This design was run with modified .lib files in place of the original ASAP7 PDK's. Gate delays, capacitances and power were changed (see the excerpt below), so these are not the results of the original ASAP7. The PDK's .lef, .gds and wire RC files are unchanged.

==> config.mk <==
export PLATFORM = asap7
export DESIGN_NAME = vga_pixel_fetch
export DESIGN_NICKNAME = d
export VERILOG_FILES = /design/src/rtl/vga_pkg.sv /design/src/rtl/vga_delay_line.sv /design/src/rtl/vga_pixel_fetch.sv
export SDC_FILE = /design/constraint.sdc
export NUM_CORES = 1
export LEC_CHECK = 0
export ABC_CLOCK_PERIOD_IN_PS = 750
export BUFFER_PORTS_ARGS = -buffer_cell BUFx3_ASAP7_75t_R
export CORE_MARGIN = 1
export CORE_UTILIZATION = 50
export CORNER = TC
export CTS_CLUSTER_SIZE = 12
export DETAILED_ROUTE_END_ITERATION = 12
export PLACE_DENSITY = 0.81
export SYNTH_ARGS = -nofsm -noshare
export SYNTH_HDL_FRONTEND = slang
export SYNTH_SLANG_ARGS = --single-unit
export TC_NLDM_LIB_FILES = /design/modified/asap7sc7p5t_AO_RVT_TT_nldm_211120.lib /design/modified/asap7sc7p5t_INVBUF_RVT_TT_nldm_220122.lib /design/modified/asap7sc7p5t_OA_RVT_TT_nldm_211120.lib /design/modified/asap7sc7p5t_SIMPLE_RVT_TT_nldm_211120.lib /design/modified/asap7sc7p5t_SEQ_RVT_TT_nldm_220123.lib
export TNS_END_PERCENT = 50
==> constraint.sdc <==
# times in ps, capacitances in fF
create_clock -name vgaclk -period 750 [get_ports vgaclk]
set_clock_uncertainty 20 [all_clocks]
set_input_delay 75 -clock vgaclk [delete_from_list [all_inputs] [get_ports vgaclk]]
set_output_delay 75 -clock vgaclk [all_outputs]
set_load 10 [all_outputs]
==> src/rtl/vga_pkg.sv <==
// vga_pkg: 640x480 VGA timing constants and the
// pixel-fetch display state encoding.
package vga_pkg;

  localparam int H_ACTIVE = 640;
  localparam int H_FP     = 16;
  localparam int H_SYNC   = 96;
  localparam int H_BP     = 48;
  localparam int H_TOTAL  = H_ACTIVE + H_FP
                          + H_SYNC + H_BP;

  localparam int V_ACTIVE = 480;
  localparam int V_FP     = 10;
  localparam int V_SYNC   = 2;
  localparam int V_BP     = 33;
  localparam int V_TOTAL  = V_ACTIVE + V_FP
                          + V_SYNC + V_BP;

  typedef enum logic [1:0] {
    OFF,
    ARMED,
    SHOW
  } fetch_state_t;

endpackage

==> src/rtl/vga_delay_line.sv <==
// vga_delay_line: DEPTH-stage shift register with
// synchronous reset of every stage to RESET_VAL.
// Ports: i_clk, i_reset, i_d in; o_q = i_d delayed DEPTH.
module vga_delay_line #(
  parameter int WIDTH = 1,
  parameter int DEPTH = 1,
  parameter logic [WIDTH-1:0] RESET_VAL = '0
) (
  input  logic             i_clk,
  input  logic             i_reset,
  input  logic [WIDTH-1:0] i_d,
  output logic [WIDTH-1:0] o_q
);

  logic [WIDTH-1:0] r_sr [DEPTH];

  always_ff @(posedge i_clk) begin
    if (i_reset) begin
      for (int i = 0; i < DEPTH; i++) begin
        r_sr[i] <= RESET_VAL;
      end
    end else begin
      r_sr[0] <= i_d;
      for (int i = 1; i < DEPTH; i++) begin
        r_sr[i] <= r_sr[i-1];
      end
    end
  end

  assign o_q = r_sr[DEPTH-1];

endmodule

==> src/rtl/vga_pixel_fetch.sv <==
// vga_pixel_fetch: fetches a centred grayscale image
// from a sync-read framebuffer and drives aligned RGB.
// In: vgaclk, reset, hcnt/vcnt, hsync_in/vsync_in,
//   blank_b_in, display_en, mem_data.
// Out: mem_addr/mem_rd, hsync/vsync/blank_b,
//   red/green/blue, frame_start.
module vga_pixel_fetch
  import vga_pkg::*;
#(
  parameter int IMG_W   = 256,
  parameter int IMG_H   = 256,
  parameter int X0      = 192,
  parameter int Y0      = 112,
  parameter int ADDR_W  = 16,
  parameter int PIX_W   = 8,
  parameter int MEM_LAT = 1,
  parameter logic [7:0] BORDER = 8'h00
) (
  input  logic              vgaclk,
  input  logic              reset,
  input  logic [9:0]        hcnt,
  input  logic [9:0]        vcnt,
  input  logic              hsync_in,
  input  logic              vsync_in,
  input  logic              blank_b_in,
  input  logic              display_en,
  output logic [ADDR_W-1:0] mem_addr,
  output logic              mem_rd,
  input  logic [PIX_W-1:0]  mem_data,
  output logic              hsync,
  output logic              vsync,
  output logic              blank_b,
  output logic [7:0]        red,
  output logic [7:0]        green,
  output logic [7:0]        blue,
  output logic              frame_start
);

  localparam int LOG_W = $clog2(IMG_W);
  localparam int DEPTH = MEM_LAT + 1;

  if (X0 + IMG_W > H_ACTIVE) begin : g_chk_x
    $error("image exceeds active width");
  end
  if (Y0 + IMG_H > V_ACTIVE) begin : g_chk_y
    $error("image exceeds active height");
  end
  if ((IMG_W & (IMG_W - 1)) != 0) begin : g_chk_w
    $error("IMG_W must be a power of two");
  end
  if (ADDR_W < $clog2(IMG_W * IMG_H)) begin : g_chk_a
    $error("ADDR_W too small for image");
  end
  if (MEM_LAT < 1) begin : g_chk_l
    $error("MEM_LAT must be at least 1");
  end

  fetch_state_t      r_state;
  logic              r_frame_start;
  logic              r_mem_rd;
  logic [ADDR_W-1:0] r_mem_addr;
  logic              r_hsync;
  logic              r_vsync;
  logic              r_blank_b;
  logic [7:0]        r_gray;

  logic              w_origin;
  logic              w_in_x;
  logic              w_in_y;
  logic              w_inside;
  logic [9:0]        w_hrel;
  logic [9:0]        w_vrel;
  logic [ADDR_W-1:0] w_addr;
  logic [7:0]        w_gray;
  logic [3:0]        w_dl_q;
  logic              w_unused;

  assign w_origin = (hcnt == '0) && (vcnt == '0);

  assign w_in_x = (int'(hcnt) >= X0)
               && (int'(hcnt) < X0 + IMG_W);
  assign w_in_y = (int'(vcnt) >= Y0)
               && (int'(vcnt) < Y0 + IMG_H);

  assign w_inside = (r_state == SHOW) && blank_b_in
                 && w_in_x && w_in_y;

  // Relative counts wrap when outside the window,
  // but the address is only captured when inside.
  assign w_hrel = hcnt - 10'(X0);
  assign w_vrel = vcnt - 10'(Y0);
  assign w_addr = (ADDR_W'(w_vrel) << LOG_W)
                | ADDR_W'(w_hrel[LOG_W-1:0]);

  if (PIX_W >= 8) begin : g_wide
    assign w_gray = mem_data[PIX_W-1 -: 8];
  end else begin : g_narrow
    assign w_gray = {mem_data, {(8-PIX_W){1'b0}}};
  end

  assign w_unused = ^{w_hrel, mem_data};

  always_ff @(posedge vgaclk) begin
    if (reset) begin
      r_state       <= OFF;
      r_frame_start <= 1'b0;
    end else begin
      r_frame_start <= 1'b0;
      unique case (r_state)
        OFF: begin
          if (display_en) r_state <= ARMED;
        end
        ARMED: begin
          if (!display_en) begin
            r_state <= OFF;
          end else if (w_origin) begin
            r_state       <= SHOW;
            r_frame_start <= 1'b1;
          end
        end
        SHOW: begin
          // Leave only at a frame boundary.
          if (w_origin && !display_en) r_state <= OFF;
        end
        default: r_state <= OFF;
      endcase
    end
  end

  always_ff @(posedge vgaclk) begin
    if (reset) begin
      r_mem_rd   <= 1'b0;
      r_mem_addr <= '0;
    end else begin
      r_mem_rd <= w_inside;
      if (w_inside) r_mem_addr <= w_addr;
    end
  end

  // Sync/blank/inside ride alongside the memory
  // access so they meet mem_data in the same cycle.
  vga_delay_line #(
    .WIDTH     (4),
    .DEPTH     (DEPTH),
    .RESET_VAL (4'b1100)
  ) u_dly (
    .i_clk   (vgaclk),
    .i_reset (reset),
    .i_d     ({hsync_in, vsync_in,
               blank_b_in, w_inside}),
    .o_q     (w_dl_q)
  );

  always_ff @(posedge vgaclk) begin
    if (reset) begin
      r_hsync   <= 1'b1;
      r_vsync   <= 1'b1;
      r_blank_b <= 1'b0;
      r_gray    <= 8'h00;
    end else begin
      r_hsync   <= w_dl_q[3];
      r_vsync   <= w_dl_q[2];
      r_blank_b <= w_dl_q[1];
      if (w_dl_q[0]) begin
        r_gray <= w_gray;
      end else if (w_dl_q[1]) begin
        r_gray <= BORDER;
      end else begin
        r_gray <= 8'h00;
      end
    end
  end

  assign mem_rd      = r_mem_rd;
  assign mem_addr    = r_mem_addr;
  assign hsync       = r_hsync;
  assign vsync       = r_vsync;
  assign blank_b     = r_blank_b;
  assign red         = r_gray;
  assign green       = r_gray;
  assign blue        = r_gray;
  assign frame_start = r_frame_start;

endmodule
==> asap7_excerpts/config.mk <==
# Excerpt of asap7/config.mk
# A value set with ?= is a default, which the design's own settings replace.
export DONT_USE_CELLS          = *x1p*_ASAP7* *xp*_ASAP7*
export DONT_USE_CELLS          += SDF* ICG*
export IO_PLACER_H             ?= M4
export IO_PLACER_V             ?= M5
export MIN_ROUTING_LAYER       ?= M2
export MIN_CLK_ROUTING_LAYER   ?= M4
export MAX_ROUTING_LAYER       ?= M7
==> asap7_excerpts/tech.lef <==
# Excerpt of asap7/lef/asap7_tech_1x_201209.lef
LAYER M2
  TYPE ROUTING ;
  DIRECTION HORIZONTAL ;
  WIDTH 0.018 ;
  PITCH 0.045 0.036 ;
END M2
LAYER M3
  TYPE ROUTING ;
  DIRECTION VERTICAL ;
  PITCH 0.036 ;
  WIDTH 0.018 ;
END M3
LAYER M4
  TYPE ROUTING ;
  DIRECTION HORIZONTAL ;
  PITCH 0.048 ;
  WIDTH 0.024 ;
END M4
LAYER M5
  TYPE ROUTING ;
  DIRECTION VERTICAL ;
  PITCH 0.048 ;
  WIDTH 0.024 ;
END M5
LAYER M6
  TYPE ROUTING ;
  DIRECTION HORIZONTAL ;
  PITCH 0.064 ;
  WIDTH 0.032 ;
END M6
LAYER M7
  TYPE ROUTING ;
  DIRECTION VERTICAL ;
  PITCH 0.064 ;
  WIDTH 0.032 ;
  TYPE ROUTING ;
  DIRECTION VERTICAL ;
END M7
# Excerpt of asap7/lef/asap7sc7p5t_28_R_1x_220121a.lef
SITE asap7sc7p5t
  CLASS CORE ;
  SIZE 0.054 BY 0.270 ;
END asap7sc7p5t
==> asap7_excerpts/setRC.tcl <==
# Excerpt of asap7/setRC.tcl
# kohm/um and fF/um, for estimates until the routed wires are extracted.
set_layer_rc -layer M2 -resistance 4.62311E-02 -capacitance 1.84542E-01
set_layer_rc -layer M3 -resistance 3.63251E-02 -capacitance 1.53955E-01
set_layer_rc -layer M4 -resistance 2.03083E-02 -capacitance 1.89434E-01
set_layer_rc -layer M5 -resistance 1.93005E-02 -capacitance 1.71593E-01
set_layer_rc -layer M6 -resistance 1.18619E-02 -capacitance 1.76146E-01
set_layer_rc -layer M7 -resistance 1.25311E-02 -capacitance 1.47030E-01
set_wire_rc -signal -resistance 3.23151E-02 -capacitance 1.73323E-01
set_wire_rc -clock -resistance 5.13971E-02 -capacitance 1.44549E-01
==> asap7_excerpts/modified/cells.lib <==
/* Modified .lib (not the original ASAP7 values) */
/* Excerpt of the modified library that the flow read. It holds, for a selection of cell families,
   the type with the most total area after synthesis (run 1). It also covers part of the worst setup
   path after synthesis (run 1). Delay tables are given for some arcs of that path, cut to the rows
   and columns near its slews and loads. Of an arc's conditions, only those that set its delay on
   the path are kept. The other tables are samples, cut to their first index points. Units and
   nominal conditions, the same in each file, are given once. Other cells, attributes and tables are
   omitted. */
/* /design/modified/asap7sc7p5t_AO_RVT_TT_nldm_211120.lib (modified) */
library (asap7sc7p5t_AO_RVT_TT_nldm_211120) {
  delay_model : table_lookup;
  capacitive_load_unit (1,ff);
  leakage_power_unit : "1pW";
  time_unit : "1ps";
  voltage_unit : "1V";
  nom_voltage : 0.7;
  lu_table_template (delay_template_7x7_x1) {
    variable_1 : input_net_transition;
    variable_2 : total_output_net_capacitance;
  }
  cell (AO31x2_ASAP7_75t_R) {
    area : 0.23328;
    leakage_power () {
      value : 262.324;
    }
    pin (Y) {
      direction : output;
      function : "(A1 * A2 * A3) + (B)";
      max_capacitance : 92.16;
      timing () {
        related_pin : "A1";
        timing_sense : positive_unate;
        timing_type : combinational;
        cell_rise (delay_template_7x7_x1) {
          index_1 ("5, 10, 20");
          index_2 ("1.44, 2.88");
          values ( \
            "38.6821, 45.5842", \
            "41.2141, 48.1021", \
            "46.8496, 53.73" \
          );
        }
      }
    }
    pin (A1) {
      direction : input;
      capacitance : 1.03003;
    }
    pin (A2) {
      direction : input;
      capacitance : 0.958774;
    }
    pin (A3) {
      direction : input;
      capacitance : 0.949205;
    }
    pin (B) {
      direction : input;
      capacitance : 0.847951;
    }
  }
}
/* /design/modified/asap7sc7p5t_INVBUF_RVT_TT_nldm_220122.lib (modified) */
library (asap7sc7p5t_INVBUF_RVT_TT_nldm_211120) {
  lu_table_template (delay_template_7x7_x1) {
    variable_1 : input_net_transition;
    variable_2 : total_output_net_capacitance;
  }
  cell (BUFx2_ASAP7_75t_R) {
    area : 0.0729;
    leakage_power () {
      value : 266.031;
    }
    pin (Y) {
      direction : output;
      function : "A";
      max_capacitance : 92.16;
    }
    pin (A) {
      direction : input;
      capacitance : 0.603735;
    }
  }
  cell (BUFx3_ASAP7_75t_R) {
    area : 0.08748;
    pin (Y) {
      direction : output;
      function : "A";
      max_capacitance : 92.16;
      timing () {
        related_pin : "A";
        timing_sense : positive_unate;
        timing_type : combinational;
        cell_fall (delay_template_7x7_x1) {
          index_1 ("20, 40, 80");
          index_2 ("5.76, 11.52");
          values ( \
            "40.2808, 49.6456", \
            "49.5618, 59.206", \
            "62.4861, 72.4602" \
          );
        }
      }
    }
    pin (A) {
      direction : input;
      capacitance : 0.711437;
    }
  }
  cell (INVx1_ASAP7_75t_R) {
    area : 0.04374;
    leakage_power () {
      value : 61.9021;
    }
    pin (Y) {
      direction : output;
      function : "!A";
      max_capacitance : 46.08;
    }
    pin (A) {
      direction : input;
      capacitance : 0.768711;
    }
  }
  cell (INVx2_ASAP7_75t_R) {
    area : 0.05832;
    pin (Y) {
      direction : output;
      function : "!A";
      max_capacitance : 92.16;
      timing () {
        related_pin : "A";
        timing_sense : negative_unate;
        timing_type : combinational;
        cell_fall (delay_template_7x7_x1) {
          index_1 ("20, 40");
          index_2 ("1.44, 2.88");
          values ( \
            "14.9683, 20.2447", \
            "19.6557, 26.9485" \
          );
        }
      }
    }
    pin (A) {
      direction : input;
      capacitance : 1.47908;
    }
  }
}
/* /design/modified/asap7sc7p5t_OA_RVT_TT_nldm_211120.lib (modified) */
library (asap7sc7p5t_OA_RVT_TT_nldm_211120) {
  lu_table_template (delay_template_7x7_x1) {
    variable_1 : input_net_transition;
    variable_2 : total_output_net_capacitance;
  }
  power_lut_template (power_template_7x7_x1) {
    variable_1 : input_transition_time;
    variable_2 : total_output_net_capacitance;
  }
  cell (OA211x2_ASAP7_75t_R) {
    area : 0.11664;
    leakage_power () {
      value : 201.226;
    }
    pin (Y) {
      direction : output;
      function : "(A1 * B * C) + (A2 * B * C)";
      max_capacitance : 92.16;
      timing () {
        related_pin : "B";
        timing_sense : positive_unate;
        timing_type : combinational;
        when : "(A1 * A2 * C)";
        cell_fall (delay_template_7x7_x1) {
          index_1 ("10, 20, 40");
          index_2 ("1.44, 2.88, 5.76");
          values ( \
            "68.5138, 76.0333, 87.919", \
            "74.6526, 82.1357, 94.1021", \
            "88.7737, 96.1579, 108.219" \
          );
        }
      }
      internal_power () {
        related_pin : "C";
        when : "(!A1 * A2 * B)";
        rise_power (power_template_7x7_x1) {
          index_1 ("5, 10, 20");
          index_2 ("1.44, 2.88");
          values ( \
            "0.211643, 0.218595", \
            "0.209426, 0.216535", \
            "0.207848, 0.214411" \
          );
        }
      }
    }
    pin (A1) {
      direction : input;
      capacitance : 0.546663;
    }
    pin (A2) {
      direction : input;
      capacitance : 0.578937;
    }
    pin (B) {
      direction : input;
      capacitance : 0.441069;
    }
    pin (C) {
      direction : input;
      capacitance : 0.452988;
    }
  }
}
/* /design/modified/asap7sc7p5t_SIMPLE_RVT_TT_nldm_211120.lib (modified) */
library (asap7sc7p5t_SIMPLE_RVT_TT_nldm_211120) {
  lu_table_template (delay_template_7x7_x1) {
    variable_1 : input_net_transition;
    variable_2 : total_output_net_capacitance;
  }
  power_lut_template (power_template_7x7_x1) {
    variable_1 : input_transition_time;
    variable_2 : total_output_net_capacitance;
  }
  cell (AND2x2_ASAP7_75t_R) {
    area : 0.08748;
    leakage_power () {
      value : 191.726;
    }
    pin (Y) {
      direction : output;
      function : "(A * B)";
      max_capacitance : 92.16;
      timing () {
        related_pin : "A";
        timing_sense : positive_unate;
        timing_type : combinational;
        cell_rise (delay_template_7x7_x1) {
          index_1 ("5, 10");
          index_2 ("1.44, 2.88, 5.76");
          values ( \
            "24.9194, 29.5145, 37.4981", \
            "26.4728, 31.054, 39.0684" \
          );
        }
      }
    }
    pin (A) {
      direction : input;
      capacitance : 0.575158;
    }
    pin (B) {
      direction : input;
      capacitance : 0.626323;
    }
  }
  cell (NAND2x1_ASAP7_75t_R) {
    area : 0.08748;
    leakage_power () {
      value : 217.14;
    }
    pin (Y) {
      direction : output;
      function : "(!A) + (!B)";
      max_capacitance : 46.08;
      timing () {
        related_pin : "A";
        timing_sense : negative_unate;
        timing_type : combinational;
        cell_rise (delay_template_7x7_x1) {
          index_1 ("5, 10");
          index_2 ("0.72, 1.44, 2.88");
          values ( \
            "14.8393, 19.0781, 27.3456", \
            "17.2923, 21.6702, 29.9102" \
          );
        }
      }
    }
    pin (A) {
      direction : input;
      capacitance : 0.940674;
    }
    pin (B) {
      direction : input;
      capacitance : 0.940814;
    }
  }
  cell (NOR2x1_ASAP7_75t_R) {
    area : 0.08748;
    leakage_power () {
      value : 204.336;
    }
    pin (Y) {
      direction : output;
      function : "(!A * !B)";
      max_capacitance : 46.08;
      timing () {
        related_pin : "A";
        timing_sense : negative_unate;
        timing_type : combinational;
        cell_rise (delay_template_7x7_x1) {
          index_1 ("5, 10");
          index_2 ("0.72, 1.44");
          values ( \
            "17.8526, 23.2494", \
            "20.7449, 26.1843" \
          );
        }
      }
    }
    pin (A) {
      direction : input;
      capacitance : 1.34182;
    }
    pin (B) {
      direction : input;
      capacitance : 1.36302;
    }
  }
  cell (OR4x1_ASAP7_75t_R) {
    area : 0.10206;
    leakage_power () {
      value : 143.011;
    }
    pin (Y) {
      direction : output;
      function : "(A) + (B) + (C) + (D)";
      max_capacitance : 46.08;
      timing () {
        related_pin : "C";
        timing_sense : positive_unate;
        timing_type : combinational;
        cell_fall (delay_template_7x7_x1) {
          index_1 ("20, 40, 80");
          index_2 ("0.72, 1.44, 2.88");
          values ( \
            "53.8803, 59.5188, 68.6115", \
            "59.2048, 64.8252, 73.9031", \
            "67.4885, 73.36, 82.7923" \
          );
        }
      }
      internal_power () {
        related_pin : "D";
        rise_power (power_template_7x7_x1) {
          index_1 ("5, 10");
          index_2 ("0.72, 1.44");
          values ( \
            "0.131787, 0.13721", \
            "0.127575, 0.132738" \
          );
        }
      }
    }
    pin (A) {
      direction : input;
      capacitance : 0.685601;
    }
    pin (B) {
      direction : input;
      capacitance : 0.634633;
    }
    pin (C) {
      direction : input;
      capacitance : 0.629944;
    }
    pin (D) {
      direction : input;
      capacitance : 0.652317;
    }
  }
  cell (OR5x1_ASAP7_75t_R) {
    area : 0.11664;
    pin (Y) {
      direction : output;
      function : "(A) + (B) + (C) + (D) + (E)";
      max_capacitance : 46.08;
      timing () {
        related_pin : "A";
        timing_sense : positive_unate;
        timing_type : combinational;
        cell_fall (delay_template_7x7_x1) {
          index_1 ("20, 40");
          index_2 ("0.72, 1.44, 2.88");
          values ( \
            "54.7394, 61.009, 71.0275", \
            "62.189, 68.224, 78.2094" \
          );
        }
      }
    }
    pin (A) {
      direction : input;
      capacitance : 0.59416;
    }
    pin (B) {
      direction : input;
      capacitance : 0.540117;
    }
    pin (C) {
      direction : input;
      capacitance : 0.538207;
    }
    pin (D) {
      direction : input;
      capacitance : 0.538931;
    }
    pin (E) {
      direction : input;
      capacitance : 0.581836;
    }
  }
  cell (XOR2x2_ASAP7_75t_R) {
    area : 0.16038;
    leakage_power () {
      value : 354.157;
    }
    pin (Y) {
      direction : output;
      function : "(A * !B) + (!A * B)";
      max_capacitance : 92.16;
      timing () {
        related_pin : "A";
        timing_sense : positive_unate;
        timing_type : combinational;
        when : "!B";
        cell_rise (delay_template_7x7_x1) {
          index_1 ("5, 10");
          index_2 ("1.44, 2.88");
          values ( \
            "25.981, 30.3872", \
            "27.3415, 31.7448" \
          );
        }
      }
    }
    pin (A) {
      direction : input;
      capacitance : 1.12342;
    }
    pin (B) {
      direction : input;
      capacitance : 1.18588;
    }
  }
}
/* /design/modified/asap7sc7p5t_SEQ_RVT_TT_nldm_220123.lib (modified) */
library (asap7sc7p5t_SEQ_RVT_TT_nldm_220123) {
  lu_table_template (delay_template_7x7) {
    variable_1 : input_net_transition;
    variable_2 : total_output_net_capacitance;
  }
  power_lut_template (passive_power_template_7x1) {
    variable_1 : input_transition_time;
  }
  cell (DFFHQNx1_ASAP7_75t_R) {
    area : 0.2916;
    leakage_power () {
      value : 588.127;
    }
    pin (QN) {
      direction : output;
      function : "IQN";
      max_capacitance : 46.08;
      timing () {
        related_pin : "CLK";
        timing_sense : non_unate;
        timing_type : rising_edge;
        cell_rise (delay_template_7x7) {
          index_1 ("5, 10");
          index_2 ("0.72, 1.44, 2.88");
          values ( \
            "58.607, 64.6981, 74.6186", \
            "60.7641, 66.8621, 76.7848" \
          );
        }
      }
    }
    pin (CLK) {
      direction : input;
      capacitance : 0.598167;
      internal_power () {
        when : "(!D * !QN)";
        fall_power (passive_power_template_7x1) {
          index_1 ("5, 10");
          values ( \
            "0.757465, 0.752935" \
          );
        }
      }
    }
    pin (D) {
      direction : input;
      capacitance : 0.704116;
    }
    ff (IQN,IQNN) {
      clocked_on : "CLK";
      next_state : "!D";
    }
  }
}
(results with the modified .lib)
### Word level (Yosys, flattened, before mapping)

Memories as Yosys holds them, arrays and structs flattened.
Index checks and enable logic that the tools add are counted.
W data, S select, Z words.

| operators by class | value |
|---|---|
| bitwise logic cells | 6 |
| add/sub/neg operators | 2 |
| multiplexer cells | 11 |
| order comparisons | 4 |
| shift operators | 0 |
| eq/ne operators | 5 |
| reductions and logical operators | 14 |
| $mul | 0 |
| divide/modulo/power cells | 0 |

Operators with widths:

| operator | count |
|---|---|
| $logic_not A10 Y1 | 2 |
| $lt A10 B9 Y1 const B | 2 |
| $or A16 B8 Y16 | 1 |
| $ge A10 B7 Y1 const B | 1 |
| $ge A10 B8 Y1 const B | 1 |
| $mux W2 | 4 |
| $mux W4 | 2 |
| $sub A8 B7 Y8 const B | 1 |
| $sub A8 B8 Y8 const B | 1 |
| $logic_and A1 B1 Y1 | 7 |
| $pmux W2 S3 | 1 |
| $mux W1 | 4 |
| $ne A3 B3 Y1 const B | 1 |
| $not A1 Y1 | 3 |
| $reduce_and A3 Y1 | 1 |
| $reduce_or A3 Y1 | 1 |
| $eq A2 B1 Y1 const B | 1 |
| $eq A2 B2 Y1 const B | 1 |
| $logic_not A2 Y1 | 1 |
| $ne A2 B1 Y1 const B | 1 |
| $ne A2 B2 Y1 const B | 1 |
| $or A1 B1 Y1 | 2 |
| $reduce_or A2 Y1 | 1 |
| $logic_not A1 Y1 | 1 |

| storage, ports and cells | value |
|---|---|
| ROM bits | 0 |
| output and inout port bits | 45 |
| memory bits (writable) | 8 |
| memories | 1 |
| input port bits | 34 |
| bits in latches | 0 |
| register bits | 31 |

Memory list:

| memory | words | bits a word | read ports | clocked after Yosys merged registers in | wr ports | line | RTL |
|---|---|---|---|---|---|---|---|
| u_dly.r_sr | 2 | 4 | 2 | 0 | 2 | vga_delay_line.sv:15 | `logic [WIDTH-1:0] r_sr [DEPTH];` |

### Logic depth before layout (Yosys ltp)

Gate-level depths: netlist (run 1).

| depth | value |
|---|---|
| depth after elaboration | 5 |
| mapped depth | 6 |
| depth with buffers taken out | 4 |

### By module

Synthesis (run 1) repeated with hierarchy kept, for this count alone.

| unflattened totals | value |
|---|---|
| cell total of the unflattened synthesis | 192 |
| area total of the unflattened synthesis | 24.611 µm² |

By module, submodules not included:

| module | cells each | instances | area an instance (µm²) |
|---|---|---|---|
| vga_pixel_fetch | 167 | 1 | 20.966 |
| vga_delay_line | 25 | 1 | 3.645 |

### Least setup slack after synthesis (run 1)

Ideal clock, no wire load.

| path | value |
|---|---|
| path kind | register to register |
| start point | register r_state[0] |
| end point | register r_mem_addr[3], in the netlist mem_addr[3] |
| setup slack | 352.7 ps |
| arrival time | 366.7 ps |
| clock period less this slack | 397.3 ps |
| cell stages (with the launch flop) | 7 |
| path buffers | 2 |
| cell sequence | DFFHQNx1 INVx2 OR5x1 BUFx3 BUFx3 OR4x1 OA211x2 |

| on the way | value |
|---|---|
| longest elaborated chain between the ends | 4 |

RTL lines:

| item | line | RTL |
|---|---|---|
| start, declared | vga_pixel_fetch.sv:58 | `fetch_state_t r_state;` |
| start signal, assigned | vga_pixel_fetch.sv:105 | `r_state <= OFF;` |
| start signal, assigned | vga_pixel_fetch.sv:111 | `if (display_en) r_state <= ARMED;` |
| start signal, assigned | vga_pixel_fetch.sv:115 | `r_state <= OFF;` |
| $eq A2 B2 Y1 | vga_pixel_fetch.sv:85 | `assign w_inside = (r_state == SHOW) && blank_b_in` |
| $logic_and A1 B1 Y1 | vga_pixel_fetch.sv:85 |  |
| $logic_and A1 B1 Y1 (2 in a row) | vga_pixel_fetch.sv:86 | `&& w_in_x && w_in_y;` |
| end signal, assigned | vga_pixel_fetch.sv:136 | `if (w_inside) r_mem_addr <= w_addr;` |
| end, declared | vga_pixel_fetch.sv:61 | `logic [ADDR_W-1:0] r_mem_addr;` |

Every way passes these cells.
A chain may end at the register's enable or synchronous reset.

### Worst setup path in the final report (run 1)

| path | value |
|---|---|
| start point | register r_state[0] |
| end point | register r_mem_addr[8], in the netlist mem_addr[8] |

The elaborated chain is that of the path after synthesis.

### Use of the excerpt's cells after synthesis (run 1)

Instances and area:

| library cell | count | area (µm²) |
|---|---|---|
| DFFHQNx1 | 38 | 11.081 |
| OR4x1 | 20 | 2.041 |
| OA211x2 | 14 | 1.633 |
| INVx1 | 37 | 1.618 |
| BUFx2 | 20 | 1.458 |
| AND2x2 | 10 | 0.875 |
| XOR2x2 | 3 | 0.481 |
| BUFx3 | 5 | 0.437 |
| NAND2x1 | 5 | 0.437 |
| NOR2x1 | 5 | 0.437 |
| AO31x2 | 1 | 0.233 |
| OR5x1 | 2 | 0.233 |
| INVx2 | 1 | 0.058 |
| other types (12) | 20 | 2.493 |
| all cells | 181 | 23.518 |

### Worst setup path after synthesis (run 1), arc by arc

Ideal clock, no wire load.

| launch | value |
|---|---|
| path kind | register to register |
| clock arrival at the launching flip-flop | 0.0 ps |

Arc by arc:

| library cell | arc | edge in and out | input transition (ps) | output load (fF) | cell delay (ps) | arrival at the output (ps) |
|---|---|---|---|---|---|---|
| DFFHQNx1 | CLK -> QN | rise -> rise | 0.0 | 2.18 | 67.6 | 67.6 |
| INVx2 | A -> Y | rise -> fall | 38.9 | 2.80 | 26.2 | 93.8 |
| OR5x1 | A -> Y | fall -> fall | 28.7 | 0.71 | 57.9 | 151.7 |
| BUFx3 | A -> Y | fall -> fall | 22.3 | 7.98 | 45.0 | 196.7 |
| BUFx3 | A -> Y | fall -> fall | 32.3 | 6.58 | 47.4 | 244.1 |
| OR4x1 | C -> Y | fall -> fall | 28.4 | 0.43 | 53.9 | 297.9 |
| OA211x2 | B -> Y | fall -> fall | 16.7 | 0.70 | 68.8 | 366.7 |

| at the end point | value |
|---|---|
| arrival time | 366.7 ps |
| data required time | 719.4 ps |
| setup slack | 352.7 ps |

(results with the modified .lib)
==> results.md, run 1 <==
- The repair_antennas step left the layout with diodes totalling 0.
- Data arrives at the worst endpoint at slightly above 600 ps.
- The clock net in this run drives a total of 38 sinks.
- The post-route fraction of the period consumed by the critical path is 0.735.
- Wire segments on M3 add up to 186 um in the final route.
- The I/O pin total is 79.
- The placed wire-length estimate after detailed placement is ~350 um.
- Routability-driven placement finished with a final weighted congestion of a little under 0.5.
- In this run the deepest clock path goes through 2 buffers.
- The die footprint is 78.5 um2.
- The core footprint is 45.9 um2.
- The worst setup path is of the reg -> reg kind.
- The routed layout has around 1,800 vias.
- When the netlist entered floorplanning its net count stood at 215.
- In this run, placement finished with an instance count of 284.
- TritonCTS built the clock tree.
- Summed over all nets, wire length on M4 after detailed routing comes to 69 um.
- The largest vdd supply drop is between 1 and 1.5 mV.
- Gates resized during post-CTS repair numbered 0.
- The total count of hold-check failures in the final report was 0.
- Entering global routing, the biggest net connects 23 pins.
- The final cell count without fillers is 304.
- The synthesized instance count is about 180.
- For this configuration, the core starts out at a cell density of 0.512.
- The height of the die is 8.86 um.
- The count of pins over their slew limit is 0.
- The post-synthesis average cell area is between 0.1 and 0.15 um2.
- Port buffering added a little under 80 buffers.
- After routing, the total negative slack on setup checks comes to 0 ps.
- The tightest min-delay check is of the in -> reg type.
- After global routing the overflow that remains totals 0.
- The data required time at the worst endpoint is between 800 and 900 ps.
- The M2 wire length is 169 um.
- The worst setup path is launched from a register.
- The Yosys warning count is 1.
- The H-tree was split into 2 levels.
- Dividing the detail-routed wire length by the instance count gives about 1.5 um.
- The residual DRC count is 0.
- The commonest non-fill, non-tap cell in the layout is BUFx3_ASAP7_75t_R.
- The via count of the first global-routing pass was roughly 1,600.
- The share of the Yosys chip area taken by registers is 0.471.
- The number of library cell types mapped by synthesis is 25.
- For the finished layout, the period the worst path requires is about 550 ps.
- The first global-routing pass estimated 706 um of wire.
- The maximum fanout along the worst path is 17.
- The setup-violating endpoint count in the final report is 0.
- The detailed router finished its first iteration with 48 violations.
- The initialized floorplan defines 25 standard-cell rows.
- Setup repair after global routing left no endpoint under its margin.
- The count of nets left with antenna violations once routing finished came out at 0.
- At the later pin of the worst-skew pair, clock insertion delay measures between 80 and 90 ps.
- The maximum clock frequency is approximately 1.8 GHz.
- After detailed routing, the number of vias per cell comes to 5.76.
- The clock slew seen by the registers of the worst setup and hold paths is 67 ps.
- The share of cells above drive strength 1 is 0.531.
- For this run, the total global-route usage over all layers was measured as 0.0713.
- Summing every instance area after synthesis gives around 24 um2.
- The cell area after placement is roughly 30 um2.
- The width of the chip is between 8 and 9 um.
- The first detailed-routing pass ran for 2 iterations.
- The final net count is ~290.
- For this design the static power due to leakage is between 60 and 70 nW.
- The cell area after layout is approximately 31 um2.
- The relative slew slack is 0.261.
- The run finished with clean final reports.
- Counting flops and latches in the post-synthesis netlist gives 38.
- STA classifies the critical path endpoint as a register.
- The top cell types in the final layout, fill and taps aside, are BUFx3_ASAP7_75t_R (79), DFFHQNx1_ASAP7_75t_R (38), INVx1_ASAP7_75t_R (37).
- The number of buffers added by the clock tree synthesis step is 5.
- The transition time of the tightest slew-check pin is 236 ps.
- The number of max-capacitance violations reported is 0.
- For this design the ratio of total power to cell area is 4340 mW/mm2.
- The area overhead of the layout relative to synthesis is 33.2%.
- The wire length reported by the detailed router is 450 um.
- The root cell of the clock tree is BUFx2_ASAP7_75t_R.
-- what timing repair did --
item | in CTS | in global routing
hold buffers | 12 | 0
setup buffers | 0 | 0
hold endpoints to repair | 15 | 0
setup endpoints to repair | 0 | 0
-- Yosys cell counts (all sizes together) --
master | instances | area, um2
DFFHQN | 38 | 11.1
INV | 38 | 1.68
BUF | 26 | 2.04
OR4 | 20 | 2.04
OA211 | 14 | 1.63
AND2 | 10 | 0.875
AND3 | 5 | 0.437
NAND2 | 5 | 0.437
NOR2 | 5 | 0.437
OR2 | 3 | 0.262
XOR2 | 3 | 0.481
AOI21 | 2 | 0.233
OR5 | 2 | 0.233
XNOR2 | 2 | 0.321
AO21 | 1 | 0.0875
AO31 | 1 | 0.233
AO32 | 1 | 0.117
AOI211 | 1 | 0.175
NOR3 | 1 | 0.292
OA31 | 1 | 0.219
OAI21 | 1 | 0.117
OR3 | 1 | 0.0875
-- state kept, by name, indices dropped and copies added (netlist names) --
register,flops
hsync,1
blue,8
blank_b,1
vsync,1
u_dly.r_sr,8
r_state,2
mem_addr,16
frame_start,1
-- critical path, cell delays in order, from the launching register on --
cell and delay, ps:
DFFHQNx1_ASAP7_75t_R 89, INVx2_ASAP7_75t_R 32, OR5x1_ASAP7_75t_R 115, NOR3x2_ASAP7_75t_R 157
OA211x2_ASAP7_75t_R 128
-- power breakdown --
| group | internal [mW] | total (mW) | switching [mW] | leakage (nW) |
|---|---|---|---|---|
| sequential | 0.0791 | 0.0795 | 0.000308 | 21.3 |
| clock | 0.0143 | 0.0400 | 0.0257 | 1.01 |
| combinational | 0.00985 | 0.0166 | 0.00669 | 40.2 |
| total | 0.103 | 0.136 | 0.0326 | 62.6 |
-- final cells by class --
cell class	instances	area, um2
well taps	50	1.46
fillers	242	14.6
clock buffers	5	0.365
flip-flops and latches	38	11.1
clock inverters	3	0.248
inverters	38	1.68
multi-input cells	79	8.72
repair buffers	91	7.79
-- logic make-up (layout without fill, tap and decap cells) --
logic type | after synthesis | count (layout) | share of synthesized area
AOI/OAI and AO/OA | 22 | 22 | 0.120
xor gates and xnor gates | 5 | 5 | 0.0341
buffers and inverters | 64 | 137 | 0.158
DFF | 38 | 38 | 0.471
and+or+nand+nor | 52 | 52 | 0.217
-- per-stage QoR --
stage / hold WS (ps) / power [mW] / util / setup WS, ps
CTS: 5.75 / 0.137 / 0.682 / 205
global route: 2.72 / 0.139 / 0.682 / 181
floorplan: 41.3 / 0.0908 / - / 353
detailed placement: 41.7 / 0.0979 / 0.650 / 211
finish: 6.74 / 0.136 / 0.682 / 199
global placement: 41.4 / 0.0979 / 0.650 / 216
-- worst paths after layout --
check	start	to	slack (ps)	depth (start not counted)
setup / recovery	r_state[0]	mem_addr[8]	199	4
hold / removal	vcnt[1]	mem_addr[9]	7	3
setup reg to reg	r_state[0]	mem_addr[8]	199	4
hold reg to reg	u_dly.r_sr[0][6]	vsync	40	1
-- per-layer routing --
metal  global-route usage  vias to the layer above  share of wire
M7                      0                        -              0
M1                      -                      715              -
M6                      0                        0              0
M3                  0.127                      123           0.41
M2                  0.150                      885           0.38
M4                 0.0433                       29           0.15
M5                 0.0316                        0          0.056
(Power assumes the default switching activity.)
==> inputs of run 2 (changes only) <==
--- a/config.mk
+++ b/config.mk
@@ -5,14 +5,14 @@
 export SDC_FILE = /design/constraint.sdc
 export NUM_CORES = 1
 export LEC_CHECK = 0
-export ABC_CLOCK_PERIOD_IN_PS = 750
+export ABC_CLOCK_PERIOD_IN_PS = 460
 export BUFFER_PORTS_ARGS = -buffer_cell BUFx3_ASAP7_75t_R
 export CORE_MARGIN = 1
-export CORE_UTILIZATION = 50
+export CORE_UTILIZATION = 44
 export CORNER = TC
 export CTS_CLUSTER_SIZE = 12
 export DETAILED_ROUTE_END_ITERATION = 12
-export PLACE_DENSITY = 0.81
+export PLACE_DENSITY = 0.75
 export SYNTH_ARGS = -nofsm -noshare
 export SYNTH_HDL_FRONTEND = slang
 export SYNTH_SLANG_ARGS = --single-unit
==> constraint.sdc (replaced) <==
# times in ps, capacitances in fF
create_clock -name vgaclk -period 460 [get_ports vgaclk]
set_clock_uncertainty 20 [all_clocks]
set_input_delay 46 -clock vgaclk [delete_from_list [all_inputs] [get_ports vgaclk]]
set_output_delay 46 -clock vgaclk [all_outputs]
set_load 10 [all_outputs]
(results with the modified .lib)
==> run 2 against run 1 <==
Against the previous run: first-iteration DRC count shrank 17%; critical path depth is the same; global-route usage is essentially flat; largest cell class unchanged.
==> results.md, run 2 (synthesis results as in run 1) <==
- The run finished with clean final reports.
- In the final routing, the length of wire on M2 measures about 170 um.
- The first global-routing pass estimated 780 um of wire.
- In the finished design, the share of the clock period the worst path needs comes to 0.936.
- The die footprint is about 87 um2.
- Across every metal layer, demand over resource in global routing totals 0.0708.
- STA classifies the critical path startpoint as a register.
- The global route total overflow is 0.
- Counting buffers and inverters, the worst setup path is 4 cells deep.
- The setup slack of the critical path after layout is around 30 ps.
- Leaving out fill and tap cells, the most frequent cell in the layout is BUFx3_ASAP7_75t_R.
- The share of cells above drive strength 1 is 0.564.
- The library cells used most frequently in the layout, excluding fill and tap cells, are BUFx3_ASAP7_75t_R (82), DFFHQNx1_ASAP7_75t_R (38), INVx1_ASAP7_75t_R (37).
- The relative slew slack is 0.555.
- The maximum single-stage delay on the critical path is slightly above 90 ps.
- The residual DRC count is 0.
- The worst path buffer plus inverter count is 1.
- Timing analysis after detailed placement gives a worst setup slack of 12.7 ps.
- For the worst flop-to-flop path, the logic depth is 4.
- Overall power consumption after layout is estimated at ~0.23 mW.
- The number of detailed-route iterations in the first pass is 2.
- The critical path capture point type is a register.
- The number of placed instances, taps included is 289.
- The family of cells with the greatest summed delay on the critical path is simple AND/OR/NAND/NOR gates.
- The cell area after layout is 32.8 um2.
- The transition time of the tightest slew-check pin is 142 ps.
- The count of buffers inserted at the top-level ports is a little under 80.
- Max-cap violations in this run came to 0.
- After detailed routing, the average wire length per cell comes to between 1 and 1.5 um.
- The wire length reported by the detailed router is 473 um.
- The width of the chip is ~9.3 um.
- The via count of the first global-routing pass came to about 1,800.
- Tracing the worst setup path back leads to its startpoint at r_state[0].
- By startpoint and endpoint, the worst setup path is classified as reg -> reg.
- IR analysis of the VDD net gives a maximum drop of 1.99 mV.
- The core footprint is 50.8 um2.
- The final cell count without fillers is around 330.
- The sum of M4 wire segment lengths after detailed routing is 69 um.
- Setup violations remaining at the end of the flow were counted as 0.
- The number of H-tree branching levels is 2.
- In this run the static leakage power is roughly 66 nW.
- The cell area after placement is about 30 um2.
- Across all register-to-register paths, the minimum setup slack is approximately 30 ps.
- The clock slew seen by the registers of the worst setup and hold paths is 66 ps.
- The area overhead of the layout relative to synthesis is 39.6%.
- The total count of hold-check failures in the final report is 0.
- The number of post-CTS setup repair buffers is 0.
- The utilization after layout is 0.646.
- The placement row count is 26.
- Pin placement for this block handled 79 I/O pins.
- After the first detailed-routing iteration, the DRC count stood at 40.
- The total number of clock tree sinks is 38.
- The number of flip-flops in the largest register is 16.
- The HPWL after detailed placement is roughly 360 um.
- After detailed routing, the number of vias per cell comes to roughly 5.5.
- At the end of the flow, the number of nets in the layout was about 300.
- Across all layers, the routed design uses about 1,800 vias.
- Counting along the longest clock path gives a buffer depth of 2.
- The critical path goes through INVx2 -> OR5x1 -> NOR3x2 -> OA211x2.
- The worst register-to-register path begins at r_state[0].
- The data required time at the worst endpoint is approximately 510 ps.
- The slowest stage of the critical path is the OA211x2_ASAP7_75t_R cell.
- The endpoint of the lowest-slack register-to-register path is mem_addr[1].
- The number of clock buffers added by TritonCTS is 5.
- The clock reaches the later pin of the worst-skew pair after between 80 and 90 ps.
- The root cell of the clock tree is BUFx2_ASAP7_75t_R.
- The repair_antennas step left the layout with diodes totalling 0.
- For this configuration, the core starts out at a cell density of 0.463.
- The critical path ends at mem_addr[1].
- In the detailed route, the total length drawn on M3 is about 200 um.
- The summed negative setup slack over all endpoints is 0 ps.
- From bottom edge to top edge, the die measures roughly 9.3 um.
- In this run the power density over the cells is about 6900 mW/mm2.
- Routability-driven placement finished with a final weighted congestion of approximately 0.52.
- The path class of the lowest-slack min-delay path is in -> reg.
- The count of antenna-violating nets left after detailed routing is 0.
- In this run the worst path has a maximum fanout of 17.
- Setup repair after global routing left no endpoint under its margin.
- At the worst endpoint, the arrival time is 478 ps.
- The count of pins over their slew limit is 0.
- The maximum number of pins on one net before global-route repair is 18.
- The tightest hold path in the finished design has a slack of between 5 and 6 ps.
- Counting I/O delays and the setup requirement, the final critical path takes ~430 ps.
- For this run, the top clock speed supported by timing is 2.32 GHz.
- The CTS tree is built.
[run 2: cell types whose count changed in the layout (fill, tap and decap cells not counted)]
cell               before  now
BUFx2_ASAP7_75t_R      17   33
BUFx3_ASAP7_75t_R      79   82
[run 2: layout make-up]
| type | instances | area [um2] |
|---|---|---|
| clock buffer | 5 | 0.365 |
| clock inverter | 3 | 0.248 |
| fill | 259 | 18.0 |
| inverter | 38 | 1.68 |
| multi-input combinational | 79 | 8.72 |
| sequential | 38 | 11.1 |
| tap | 52 | 1.52 |
| timing repair buffer | 110 | 9.21 |
[run 2: report_power, final]
part | switching, mW | total [mW] | internal (mW)
Combinational | 0.0116 | 0.0310 | 0.0193
Clock | 0.0416 | 0.0649 | 0.0233
Sequential | 0.000512 | 0.130 | 0.129
Total | 0.0538 | 0.226 | 0.172
[run 2: how the worst min path moves through the flow]
stage                           startpoint                to  slack [ps]  cells after the start
after floorplan                mem_data[0]           blue[0]          36                      1
after global placement    u_dly.r_sr[0][7]             hsync          42                      1
after detailed placement  u_dly.r_sr[0][2]  u_dly.r_sr[0][6]          42                      1
after CTS                          vcnt[1]       mem_addr[9]           4                      4
after global routing            display_en       frame_start           2                      4
final                              vcnt[1]       mem_addr[9]           6                      4
[run 2: repair_timing]
| action | 4_1_cts | 5_1_grt |
|---|---|---|
| gates resized for setup | 0 | 0 |
| hold buffers | 28 | 0 |
| setup endpoints to repair | 0 | 0 |
| endpoints found under the hold margin | 18 | 0 |
[run 2: per-layer routing]
| layer | part of all wire | up-vias | GRT usage |
|---|---|---|---|
| M5 | 0.059 | 0 | 0.0338 |
| M6 | 0 | 0 | 0 |
| M4 | 0.15 | 32 | 0.0436 |
| M2 | 0.36 | 879 | 0.139 |
| M1 | - | 753 | - |
| M3 | 0.43 | 132 | 0.132 |
| M7 | 0 | - | 0 |
[run 2: worst register-to-register path, stage delays in order, from the launching register on]
cell and delay, ps:
DFFHQNx1_ASAP7_75t_R 90, INVx2_ASAP7_75t_R 29, OR5x1_ASAP7_75t_R 85, NOR3x2_ASAP7_75t_R 92, OA211x2_ASAP7_75t_R 96
==> inputs of run 3 (changes only) <==
--- a/config.mk
+++ b/config.mk
@@ -13,8 +13,11 @@
 export CTS_CLUSTER_SIZE = 12
 export DETAILED_ROUTE_END_ITERATION = 12
 export PLACE_DENSITY = 0.75
+export REMOVE_ABC_BUFFERS = 1
 export SYNTH_ARGS = -nofsm -noshare
 export SYNTH_HDL_FRONTEND = slang
+export SYNTH_HIERARCHICAL = 1
+export SYNTH_MINIMUM_KEEP_SIZE = 0
 export SYNTH_SLANG_ARGS = --single-unit
 export TC_NLDM_LIB_FILES = /design/modified/asap7sc7p5t_AO_RVT_TT_nldm_211120.lib /design/modified/asap7sc7p5t_INVBUF_RVT_TT_nldm_220122.lib /design/modified/asap7sc7p5t_OA_RVT_TT_nldm_211120.lib /design/modified/asap7sc7p5t_SIMPLE_RVT_TT_nldm_211120.lib /design/modified/asap7sc7p5t_SEQ_RVT_TT_nldm_220123.lib
 export TNS_END_PERCENT = 50
(results with the modified .lib)
==> run 3 against run 2 <==
Against the previous run: core utilization shrank 1.5 points; power grew 1.3%; cell area grew 4.5%; wire length grew 6.3%; clock power shrank 2%; sequential power is essentially flat; first-iteration DRC count shrank 40%; critical path depth grew 1; non-clock buffer count grew 7; final cell count grew 5.2%; via count grew 3.4%; highest routed layer unchanged.
==> results.md, run 3 <==
- The net count of the finished layout is ~320.
- The post-synthesis register bit count is 39.
- The cell area after placement is ~31 um2.
- The core footprint is 54.3 um2.
- STA classifies the critical path endpoint as a register.
- The commonest non-fill, non-tap cell in the layout is BUFx3_ASAP7_75t_R.
- The violation count after the first detailed-routing iteration is 24.
- The residual DRC count is 0.
- The number of detailed-route iterations in the first pass is 3.
- Of the total power, the share spent switching nets is 0.233.
- Once detail routing completed, the nets flagged for antenna violations numbered 0.
- The total count of hold-check failures in the final report came to 0.
- The die covers between 80 and 90 um2.
- The number of max-capacitance violations reported is 0.
- The clock drives 39 sinks.
- Synthesis produced a netlist whose cell count is 192.
- The cell accounting for the most synthesized area is DFFHQNx1_ASAP7_75t_R.
- TritonCTS built the clock tree.
- The clock latency at the later pin of the worst-skew pair is 85 ps.
- The placed wire-length estimate after detailed placement is 383 um.
- The number of flip-flops in the largest register is 16.
- Detailed routing placed a total of around 74 um of wire on M4.
- The height of the die is around 9.5 um.
- The final period demand of the worst path is 438 ps.
- Of the total power, registers draw 0.582.
- Setup repair after global routing left no endpoint under its margin.
- The I/O pin total is 79.
- Counting distinct cell types in the post-synthesis netlist gives 26.
- The maximum buffer depth of the clock tree is 2.
- Setup total negative slack on the finished layout was measured at 0 ps.
- The count of antenna diodes in the layout is 0.
- By area the synthesized netlist is led by DFFHQNx1_ASAP7_75t_R (46%), BUFx2_ASAP7_75t_R (8.3%), OR4x1_ASAP7_75t_R (7.5%), INVx1_ASAP7_75t_R (7.3%), OA211x2_ASAP7_75t_R (6.6%).
- The final layout contains routed wiring with a total length of between 500 and 600 um.
- The worst setup slack for register-to-register paths is around 22 ps.
- The predominant post-synthesis flop cell is DFFHQNx1_ASAP7_75t_R.
- The design draws around 0.23 mW.
- The share of flip-flops with an asynchronous set or reset after synthesis is 0.
- Dividing the detail-routed via count by the number of cells gives between 5 and 6.
- The worst-case IR drop observed on VDD is around 1.8 mV.
- Wire segments on M3 add up to between 200 and 250 um in the final route.
- The share of synthesized area in the top cell type comes to 0.462.
- The power density over the cells is about 6700 mW/mm2.
- The maximum clock frequency is roughly 2.3 GHz.
- The flow ran to the end, and the final reports show no timing, DRC or antenna violations.
- The number of H-tree branching levels is 2.
- The initial core utilization is 0.453.
- The area overhead of the layout relative to synthesis is 39.3%.
- For this run, the total global-route usage over all layers was measured as 0.0695.
- The critical path in this run is classified as reg -> reg.
- The number of gates given a new drive strength after cts is 0.
- The standby leakage power is about 69 nW.
- The global route total overflow is 0.
- Routability-driven placement finished with a final weighted congestion of 0.504.
- Setup violations remaining at the end of the flow were counted as 0.
- The maximum number of pins on one net before global-route repair is 20.
- The internal power consumption is ~0.18 mW.
- A synthesized cell averages about 0.13 um2.
- The number of placed instances, taps included is about 300.
- The detailed-route wire length per cell is roughly 1.5 um.
- The share of total power dissipated in the clock network is 0.279.
- At the pin with the least slew margin, the transition time is around 190 ps.
- The net switching power of the design is 0.0532 mW.
- The Yosys warning count is 33.
- In the layout the commonest cells are BUFx3_ASAP7_75t_R (83), INVx1_ASAP7_75t_R (41), DFFHQNx1_ASAP7_75t_R (39).
- The worst pin sits at a relative slew slack of 0.415.
- The count of buffers inserted at the top-level ports is between 70 and 80.
- Detailed routing inserted a total of around 1,900 vias.
- Sorting the synthesized cells by how often they occur yields INVx1_ASAP7_75t_R (41), DFFHQNx1_ASAP7_75t_R (39), BUFx2_ASAP7_75t_R (28).
- The path class of the lowest-slack min-delay path is in -> reg.
- The placement row count is 27.
- The count of pins over their slew limit is 0.
- The finished layout holds 342 standard cells, fillers aside.
- Buffers inserted during clock tree synthesis total 5.
- In this run the worst path has a maximum fanout of 7.
- Of the cells placed in the final design, the portion with a size suffix greater than 1 is 0.556.
- The first global-routing pass estimated approximately 800 um of wire.
- The finished cells cover about 34 um2.
- The via count of the first global-routing pass is ~1,900.
- The clock slew seen by the registers of the worst setup and hold paths is about 66 ps.
- The width of the chip is about 9.5 um.
- The share of the Yosys chip area taken by registers is 0.462.
- The post-route fraction of the period consumed by the critical path is 0.951.
- The M2 wire length is roughly 190 um.
- Among all cell types in the netlist, the one instantiated most often is INVx1_ASAP7_75t_R.
- The root cell of the clock tree is BUFx2_ASAP7_75t_R.
- The netlist area before placement is ~25 um2.
- At the worst endpoint, the required time is approximately 520 ps.
- STA classifies the critical path startpoint as a register.
- The power share of the combinational group is 0.139.
- The arrival time at the worst endpoint is between 400 and 500 ps.
==> run 3: power groups by stage <==
stage | sequential (mW) | combinational [mW] | clock [mW]
2_1_floorplan | 0.139 | 0.0100 | 0
3_3_place_gp | 0.139 | 0.0245 | 0
3_5_place_dp | 0.139 | 0.0246 | 0
4_1_cts | 0.133 | 0.0308 | 0.0644
5_1_grt | 0.133 | 0.0328 | 0.0678
6_report | 0.133 | 0.0317 | 0.0638
==> run 3: routing by layer <==
layer / share of wire / track usage
M6: 0 / 0
M4: 0.15 / 0.0463
M7: 0 / 0
M2: 0.37 / 0.136
M3: 0.45 / 0.139
M5: 0.028 / 0.0188
==> run 3: logic make-up after synthesis <==
kind of cell	Yosys count	share of synthesized area
flip-flops	39	0.462
buffers and inverters	71	0.170
XOR/XNOR	4	0.0261
AND/OR/NAND/NOR	57	0.230
AO/OA/AOI/OAI	21	0.112
==> run 3: final timing paths <==
| kind | cells after the start | endpoint | start |
|---|---|---|---|
| max reg2reg | 5 | mem_addr[11] | r_state[0] |
| max | 5 | mem_addr[11] | r_state[0] |
| min | 4 | u_dly/r_sr[0][6] | reset |
| min reg2reg | 1 | u_dly/r_sr[0][6] | u_dly/r_sr[0][2] |
==> run 3: metrics by stage <==
stage,hold WS (ps),util,setup WS (ps)
floorplan,26.0,-,-84.2
global placement,41.7,0.572,10.2
detailed placement,41.7,0.572,6.09
CTS,1.76,0.626,24.7
global route,1.31,0.631,12.2
finish,4.98,0.631,22.5
==> run 3: layout make-up <==
type	count	area (um2)
inverter	42	1.88
clock buffer	5	0.365
sequential	39	11.4
tap	54	1.57
clock inverter	3	0.233
fill	291	20.0
multi-input combinational	82	9.05
timing repair buffer	117	9.81
==> run 3: what timing repair did <==
item                       CTS  global route
setup endpoints to repair   12             0
hold endpoints to repair    21             4
setup buffers                2             0
hold buffers                29             4
==> run 3: worst max-delay path, stage by stage (launching register included) <==
cell	delay, ps
DFFHQNx1_ASAP7_75t_R	84
INVx1_ASAP7_75t_R	37
OR5x1_ASAP7_75t_R	102
BUFx3_ASAP7_75t_R	62
OR4x1_ASAP7_75t_R	56
OA211x2_ASAP7_75t_R	72
